**src/rtl/cim_weight_loader.sv**
```systemverilog
// Weight-load front end for cim_array_ctrl: packs a byte stream into weight
// words and issues one registered write strobe per word at incrementing addresses.
module cim_weight_loader #(
    parameter int DATA_W = 24,
    parameter int BYTE_W = 8,
    parameter int ADDR_W = 8
) (
    input  logic              clk,
    input  logic              rst,
    input  logic              start,
    input  logic              cfg_bank,
    input  logic [ADDR_W-1:0] cfg_base,
    input  logic [ADDR_W:0]   cfg_len,
    input  logic              abort,
    input  logic [BYTE_W-1:0] s_data,
    input  logic              s_valid,
    output logic              s_ready,
    output logic [DATA_W-1:0] D,
    output logic [ADDR_W-1:0] WA,
    output logic              cima,
    output logic              wen,
    output logic              busy,
    output logic              done
);

    localparam int BYTES_PER_WORD = DATA_W / BYTE_W;
    localparam int CNT_W = (BYTES_PER_WORD > 1) ? $clog2(BYTES_PER_WORD) : 1;
    localparam logic [CNT_W-1:0] LAST_BYTE = CNT_W'(BYTES_PER_WORD - 1);
    localparam logic [CNT_W-1:0] BYTE_ONE = 1;
    localparam logic [ADDR_W:0] WORD_ONE = 1;

    localparam logic [1:0] S_IDLE    = 2'd0;
    localparam logic [1:0] S_COLLECT = 2'd1;
    localparam logic [1:0] S_WRITE   = 2'd2;
    localparam logic [1:0] S_DONE    = 2'd3;

    logic [1:0]        state;
    logic              burst_bank;
    logic [ADDR_W-1:0] burst_base;
    logic [ADDR_W:0]   burst_len;
    logic [CNT_W-1:0]  byte_cnt;
    logic [ADDR_W:0]   word_cnt;
    logic [ADDR_W:0]   word_cnt_inc;
    logic [DATA_W-1:0] pack;
    logic [DATA_W-1:0] pack_next;

    assign s_ready      = (state == S_COLLECT);
    assign wen          = (state == S_WRITE);
    assign done         = (state == S_DONE);
    assign busy         = (state != S_IDLE);
    assign word_cnt_inc = word_cnt + WORD_ONE;

    // NOTE: every always_comb output gets a full default first so no latch is inferred.
    always_comb begin
        pack_next = pack;
        pack_next[byte_cnt*BYTE_W +: BYTE_W] = s_data;
    end

    // NOTE: sequential state uses non-blocking assignments only; reset is synchronous.
    always_ff @(posedge clk) begin
        if (rst) begin
            state      <= S_IDLE;
            burst_bank <= 1'b0;
            burst_base <= '0;
            burst_len  <= '0;
            byte_cnt   <= '0;
            word_cnt   <= '0;
            pack       <= '0;
            D          <= '0;
            WA         <= '0;
            cima       <= 1'b0;
        end else begin
            case (state)
                S_IDLE: begin
                    if (start) begin
                        burst_bank <= cfg_bank;
                        burst_base <= cfg_base;
                        burst_len  <= cfg_len;
                        byte_cnt   <= '0;
                        word_cnt   <= '0;
                        pack       <= '0;
                        state      <= (cfg_len == '0) ? S_DONE : S_COLLECT;
                    end
                end
                S_COLLECT: begin
                    if (abort) begin
                        // A partially packed word is thrown away.
                        state    <= S_IDLE;
                        byte_cnt <= '0;
                        pack     <= '0;
                    end else if (s_valid) begin
                        pack <= pack_next;
                        if (byte_cnt == LAST_BYTE) begin
                            D     <= pack_next;
                            WA    <= burst_base + word_cnt[ADDR_W-1:0];
                            cima  <= burst_bank;
                            state <= S_WRITE;
                        end else begin
                            byte_cnt <= byte_cnt + BYTE_ONE;
                        end
                    end
                end
                S_WRITE: begin
                    // The strobe this cycle already counts, even when aborted.
                    word_cnt <= word_cnt_inc;
                    byte_cnt <= '0;
                    if (abort)
                        state <= S_IDLE;
                    else if (word_cnt_inc == burst_len)
                        state <= S_DONE;
                    else
                        state <= S_COLLECT;
                end
                S_DONE: begin
                    state <= S_IDLE;
                end
                default: begin
                    state <= S_IDLE;
                end
            endcase
        end
    end

endmodule
```
**config.mk**
```make
export PLATFORM = ihp-sg13g2
export DESIGN_NAME = cim_weight_loader
export DESIGN_NICKNAME = d
export VERILOG_FILES = /design/src/rtl/cim_weight_loader.sv
export SDC_FILE = /design/constraint.sdc
export NUM_CORES = 1
export LEC_CHECK = 0
export BUFFER_PORTS_ARGS = -buffer_cell sg13g2_buf_2
export CAP_MARGIN = 20
export CORE_UTILIZATION = 55
export DETAILED_ROUTE_END_ITERATION = 6
export PLACE_DENSITY = 0.91
export SETUP_SLACK_MARGIN = 0.05
export SLEW_MARGIN = 20
export SYNTH_ARGS = -nofsm -noshare
export SYNTH_HDL_FRONTEND = slang
export SYNTH_SLANG_ARGS = --single-unit
export TNS_END_PERCENT = 30
```
**constraint.sdc**
```tcl
create_clock -name clk -period 2.8 [get_ports clk]
set_input_delay 0.56 -clock clk [delete_from_list [all_inputs] [get_ports clk]]
set_output_delay 0.56 -clock clk [all_outputs]
set_load 0.01 [all_outputs]
```
[Yosys cells after proc, flatten, opt, wreduce, memory -nomap -nowiden]
Cells that the tools add are included.
Storage, ports and cells
  output and inout port bits: 37
  flip-flop bits (word level): 88
  input port bits: 31
  logic and storage cells: 58
Cells by class
  add/subtract/negate cells: 4
  bitwise gates (word level): 1
  reductions and logical operators: 12
  equal/unequal tests: 9
  shifts and indexed selects: 2
  mux-type cells: 20
Operators with widths (count)
  2-to-1 mux 24 bit: 3
  case mux 24 bit (2 select lines): 1
  negator 5 -> 34 bit: 1
  variable shift 8 x 34 -> 24 bit (first input constant): 1
  indexed part select 8 x 34 -> 24 bit: 1
  bitwise mux 24 bit: 1
  2-to-1 mux 2 bit: 11
  case mux 9 bit (2 select lines): 1
  adder 9 x 1 -> 9 bit (second input constant): 1
  == test 9 bit: 1
  logical NOT 9 bit: 1
  2-to-1 mux 9 bit: 1
  adder 8 bit: 1
  case mux 2 bit (4 select lines): 1
  AND reduction 4 bit: 2
  == test 2 bit (second input constant): 3
  inequality test 3 bit (second input constant): 2
  case mux 2 bit (3 select lines): 1
  AND reduction 3 bit: 2
  nonzero test 2 bit: 3
  AND reduction 2 bit: 2
  inequality test 3 x 2 -> 1 bit (second input constant): 1
  nonzero test 3 bit: 1
  adder 2 x 1 -> 2 bit (second input constant): 1
  4 further kinds: 4

[Logic depth before layout (Yosys ltp)]
Gate-level depths: netlist of the first run.
  word-level depth: 6
  depth in mapped cells: 8
  gate-level depth less buffers: 7

[Worst setup path before layout of the first run]
No wires, ideal clock.
  path type: in2reg
  from: input abort
  to: register WA[4]
  arrival: 1137 ps
  slack: 1537 ps
  stages on the path: 7
  required time: 2674 ps
  library setup time: 126 ps
  buffers on the path: 3
  path through: buf_8 nor2b_2 and3_1 buf_8 buf_16 nand3_1 a21oi_1
Between the ends
  cells in the longest elaborated chain, start to end: 2
Ends and longest elaborated chain
  from (decl): line 14  | input logic abort,
  NOT 1 bit (no line)
  AND reduction 4 bit (no line)
  to (signal assigned): line 95  | WA <= burst_base + word_cnt[ADDR_W-1:0];
  to (decl): line 19  | output logic [ADDR_W-1:0] WA,
No other way between the ends.
A chain may end at the register's enable or synchronous reset.

[Worst setup path in the final report of the first run]
  from: register state[0]
  to: register D[18]
Between the ends
  cells in the longest elaborated chain, start to end: 2
Ends and longest elaborated chain
  from (decl): line 37  | logic [1:0] state;
  from (signal assigned): line 82  | state <= (cfg_len == '0) ? S_DONE : S_COLLECT;
  == test 2 x 1 -> 1 bit: line 73  | case (state)
  AND reduction 4 bit (no line)
  to (signal assigned): line 94  | D <= pack_next;
  to (decl): line 18  | output logic [DATA_W-1:0] D,
No other way between the ends.

==> results.py, run 1 <==
metrics = {
    "yosys": {
        "netlist_top_cells_count": "nand2_1 (101), dfrbpq_1 (80), a21oi_1 (64)",
        "netlist_area_mm2": 0.00756,
        "ys_warn_count": 1,
        "synthTopCellsByArea": "dfrbpq_1 (52%), nand2_1 (9.7%), a21oi_1 (7.7%)",
        "yosysTopAreaCell": "dfrbpq_1",
        "syn_avg_cell_area_um2": 16.3,
        "yosysSeqAreaShare_pct": 51.8,
        "synth_cells": 463,
        "synth_flop_cell": "dfrbpq_1",
        "yosys.cell_types.count": 36,
        "yosysMostFrequentCell": "nand2_1",
        "synth_top_area_share_pct": 51.8,
        "ys_ff_latch": 80,
    },
    "grt": {
        "use_metal2_pct": 23.4,
        "grt_max_degree": 17,
        "busiest_layer": "Metal2",
        "metal4_usage_pct": 0,
        "grt_pass1_vias": 3514,
        "grt_pass1_wl_um": 22400,
        "grtUsageTotal_pct": 8.33,
        "grt_overflow": 0,
        "grt_antenna_before_repair": 0,
        "grtUsagemetal3_pct": 11.4,
    },
    "detailed_routing": {
        "first_pass_iters": 5,
        "drt_wl_total_um": 13700,
        "vias": 3527,
        "routed_via_density": 5.68,
        "ant_nets": 0,
        "drc": 0,
        "drt_iter0_drc": 326,
        "post_drt_wl_per_cell_um": 22.1,
    },
    "worst_setup_path": {
        "crit_path_end_kind": "flop",
        "startpoint_type": "flop",
        "cp_max_fo": 8,
        "reg2reg_depth": 8,
        "crit_start": "state[0]",
        "required_ns": 3.00,
        "r2r_slack_ns": 1.13,
        "rr_endpoint": "D[18]",
        "arrival_ns": 1.86,
        "crit_type": "reg2reg",
        "rr_startpoint": "state[0]",
        "setup.worst_path.end": "D[18]",
    },
    "timing": {
        "drv_fanout": 1,
        "clock.fmax_mhz": 599,
        "period_needed_ns": 1.67,
        "worst_slew_pin_slew_ns": 0.492,
        "fin_tns_setup_ns": 0,
        "finalCritPeriodShare_pct": 59.6,
        "rsz0062_at_grt": "no",
        "fin_hold_ws_ns": 0.294,
        "fin_ws_ns": 1.13,
        "hold_violations": 0,
        "max_slew_margin_pct": 80.4,
        "slew_viol_final": 0,
        "clock_skew_ns": 0.00274,
        "finalSetupViolCount": 0,
    },
    "pwr": {
        "power.total_mw": 2.46,
        "p_leak_nw": 317,
        "ir_drop_uv": 3010,
        "power_density_mw_per_mm2": 278,
    },
    "placed_design": {
        "post-place-cells": 604,
        "dp.final_hpwl_um": 10800,
        "place_ws_ns": 0.970,
        "place_congestion": 0.512,
        "dpl_cell_area_mm2": 0.00846,
        "port-buffer-count": 67,
    },
    "layout": {
        "fin_util_pct": 66.9,
        "antenna_cells": 0,
        "drive_above_1_share_pct": 15.1,
        "nets": 654,
        "finalNonFillerCells": 621,
        "stdcell_area_mm2": 0.00885,
        "area_delta_synth_final_pct": 17.0,
    },
    "cts": {
        "cts_setup_buffers": 0,
        "cts-buffers-inserted": 17,
        "clockBufferDepth": 2,
        "clk_latency_ns": 0.33,
        "clkTransAtPathRegs_ns": 0.03,
        "cts_tree": "done",
        "ctsResizeCount": 0,
        "h-tree-depth": 4,
        "numClockSinks": 80,
        "root_buffer": "buf_4",
        "hold_buffers": 0,
    },
    "floorplanning": {
        "fp.dieH_um": 152,
        "num_io_pins": 68,
        "core_mm2": 0.0132,
        "num_rows": 30,
        "die_w_um": 152,
        "tap_cells": 0,
        "floorplan.initialDensity_pct": 57.2,
        "die-area_mm2": 0.0232,
    },
    "run_status": {
        "violations": "max-fanout violations",
        "status": "finished with violations",
    },
    "hold_path": {
        "hold_path.class": "reg2reg",
    },
    "flow_run": {
        "cap_violations": 0,
    },
}
[state kept, by name, indices dropped and copies added (netlist names)]
name / flops
burst_len: 9
byte_cnt: 2
D: 24
burst_base: 8
cima: 1
state: 2
WA: 8
burst_bank: 1
word_cnt: 9
pack: 16
[cells by family after synthesis]
family                    synth area share [%]
AOI/OAI and AO/OA                         14.9
xor gates and xnor gates                  4.22
buffers and inverters                     7.85
DFF                                       51.8
muxes                                    0.240
other                                   0.0960
and+or+nand+nor                           20.8
[critical path: stages (launching register included)]
cell and delay [ns]:
dfrbpq_1 0.21, nor2b_2 0.18, nor2b_2 0.19, and3_1 0.20, buf_1 0.16, buf_1 0.17
buf_1 0.20, nand2_1 0.11, a21oi_1 0.10
[cells in the final DEF, fill, tap and decap left out, types with 9 or more instances in the layout]
cell	count
nand2_1	101
xnor2_1	16
dfrbpq_1	80
a22oi_1	21
nor3_1	9
buf_1	34
tiehi	80
a21oi_1	64
buf_2	67
inv_1	10
nor2_1	44
buf_8	16
o21ai_1	20
[area by class of cell]
cell class / instances / area (µm²)
flip-flops and latches: 80 / 3920
repair buffers: 101 / 855
tie cells: 80 / 581
multi-input cells: 332 / 3040
inverters: 11 / 61.7
fillers: 650 / 4380
clock buffers: 17 / 392
[where the power goes]
part / switching (mW) / internal, mW
Sequential: 0.0163 / 1.58
Combinational: 0.101 / 0.0552
Clock: 0.281 / 0.430
Total: 0.398 / 2.06
[worst min-delay path by stage]
stage	from	to	depth (start not counted)
2_1_floorplan	pack[3]	D[3]	2
3_3_place_gp	pack[0]	D[0]	2
3_5_place_dp	pack[6]	D[6]	2
4_1_cts	pack[9]	D[9]	2
5_1_grt	pack[0]	D[0]	2
6_report	pack[6]	D[6]	2
[layer usage]
| metal | up-vias | wire length (µm) |
|---|---|---|
| Metal1 | 1856 | - |
| Metal2 | 1564 | 7830 |
| Metal3 | 107 | 5360 |
| Metal4 | 0 | 510 |
| Metal5 | - | 0 |
(Power assumes the default switching activity.)
==> run 2, diff against run 1 <==
CORE_UTILIZATION = 51   (was 55)
PLACE_DENSITY = 0.89   (was 0.91)
clock period = 1.4 ns   (was 2.8 ns; I/O delays follow)
==> run 2 against run 1 <==
- the run still ends with max-fanout violations unresolved
- worst setup slack got worse by 1.1 ns
- sequential cell count unchanged
- clock power increased by 100%
- critical endpoint is now word_cnt[8]
- largest power group unchanged
==> results.py, run 2 (synthesis results as in run 1) <==
metrics = {
    "worst_setup_path": {
        "crit_start": "word_cnt[3]",
        "reg2reg_depth": 6,
        "rr_endpoint": "word_cnt[8]",
        "required_ns": 1.59,
        "crit_type": "reg2reg",
        "crit_path_end_kind": "flop",
        "startpoint_type": "flop",
        "r2r_slack_ns": 0.08,
        "cp_max_fo": 8,
        "rr_startpoint": "word_cnt[3]",
        "arrival_ns": 1.51,
    },
    "floorplanning": {
        "die-area_mm2": 0.0246,
        "num_rows": 31,
        "floorplan.initialDensity_pct": 53.1,
        "die_w_um": 157,
        "fp.dieH_um": 157,
        "num_io_pins": 68,
        "core_mm2": 0.0142,
        "tap_cells": 0,
    },
    "timing": {
        "slew_viol_final": 0,
        "clock_skew_ns": 0.00494,
        "clock.fmax_mhz": 756,
        "fin_tns_setup_ns": 0,
        "fin_hold_ws_ns": 0.115,
        "max_slew_margin_pct": 87.1,
        "finalCritPeriodShare_pct": 94.5,
        "drv_fanout": 1,
        "worst_slew_pin_slew_ns": 0.322,
        "period_needed_ns": 1.32,
        "fin_ws_ns": 0.0772,
        "finalSetupViolCount": 0,
        "hold_violations": 0,
        "rsz0062_at_grt": "yes",
    },
    "placed_design": {
        "port-buffer-count": 67,
        "dpl_cell_area_mm2": 0.00853,
        "place_congestion": 0.499,
        "dp.final_hpwl_um": 10700,
        "place_ws_ns": 0.0799,
    },
    "cts": {
        "clockBufferDepth": 2,
        "cts_tree": "done",
        "h-tree-depth": 4,
        "cts-buffers-inserted": 17,
        "clkTransAtPathRegs_ns": 0.04,
        "clk_latency_ns": 0.33,
        "root_buffer": "buf_4",
        "numClockSinks": 80,
    },
    "pwr": {
        "p_sw_uw": 821,
        "clkPwrFrac_pct": 29.0,
        "ir_drop_uv": 7100,
        "p_int_mw": 4.14,
        "power_density_mw_per_mm2": 552,
        "swShare_pct": 16.6,
        "seqPwrFrac_pct": 64.4,
        "p_leak_nw": 373,
        "p_comb_share_pct": 6.6,
    },
    "grt": {
        "grt_overflow": 0,
        "grt_pass1_vias": 3583,
        "grtUsageTotal_pct": 8.06,
        "grt_max_degree": 17,
        "grt_antenna_before_repair": 0,
        "grt_pass1_wl_um": 22600,
    },
    "detailed_routing": {
        "drc": 0,
        "vias": 3549,
        "ant_nets": 0,
        "drt_wl_total_um": 14000,
        "routed_via_density": 5.58,
        "drt_iter0_drc": 198,
        "post_drt_wl_per_cell_um": 21.9,
        "first_pass_iters": 4,
    },
    "run_status": {
        "status": "finished with violations",
        "violations": "max-fanout violations",
    },
    "layout": {
        "nets": 669,
        "final_common_cell": "nand2_1",
        "register_area_mm2": 0.00392,
        "multi_input_area_mm2": 0.00304,
        "largest-register": "D",
        "nFillCells": 731,
        "final_cell_mix": "nand2_1 (101), dfrbpq_1 (80), tiehi (80)",
        "drive_above_1_share_pct": 15.7,
        "stdcell_area_mm2": 0.00898,
        "largest_reg_flops": 24,
        "top_regs": "D: 24 flops, pack: 16 flops",
        "area_delta_synth_final_pct": 18.8,
        "antenna_cells": 0,
    },
    "flow_run": {
        "cap_violations": 0,
    },
    "hold_path": {
        "hold_end": "burst_base[1]",
        "hold_path.class": "in2reg",
        "hold_path.startpoint": "cfg_base[1]",
        "min_path_cells": 3,
    },
}
run 2: changes by cell type in the layout (fill, tap and decap cells not counted), sizes merged:
cell  delta
buf     +15
run 2: power by group through the flow:
stage          clock, mW  combinational (mW)  sequential [mW]
2_1_floorplan          0               0.233             3.21
3_3_place_gp           0               0.301             3.22
3_5_place_dp           0               0.311             3.22
4_1_cts             1.47               0.314             3.19
5_1_grt             1.56               0.365             3.20
6_report            1.44               0.326             3.19
run 2: through the flow:
step / util [%] / std cells / power (mW)
2_1_floorplan: - / 542 / 3.44
3_3_place_gp: 59.9 / 611 / 3.52
3_5_place_dp: 59.9 / 611 / 3.54
4_1_cts: 62.7 / 628 / 4.97
5_1_grt: 63.1 / 636 / 5.12
6_report: 63.1 / 636 / 4.96
run 2: cell type report:
type	count	share of cell area, %
sequential	80	43.6
timing repair buffer	116	11.0
multi-input combinational	332	33.9
inverter	11	0.687
clock buffer	17	4.36
tie	80	6.46
run 2: what timing repair did:
action,4_1_cts,5_1_grt
gates resized for setup,0,2
setup endpoints to repair,0,33
hold buffers,0,0
setup buffers,0,8
run 2: how the worst max path moves through the flow:
stage | endpoint | slack [ns]
after CTS | WA[2] | 0.06
final | word_cnt[8] | 0.08
after global placement | WA[3] | 0.17
after detailed placement | WA[2] | 0.08
after floorplan | WA[4] | 0.31
after global routing | state[1] | 0.01
run 2: layer usage:
metal   GRT usage (%)  wire length (µm)  vias to the layer above
Metal1              -                 -                     1885
Metal2           21.9              7730                     1556
Metal3           11.5              5620                      108
Metal4         0.0371               608                        0
Metal5              0                 0                        -
run 2: critical path, stage by stage (launching register included):
cell      delay [ns]
dfrbpq_1        0.28
nand4_1         0.14
buf_1           0.17
nor3_2          0.19
nand2_1         0.12
or3_1           0.16
a21oi_1         0.11
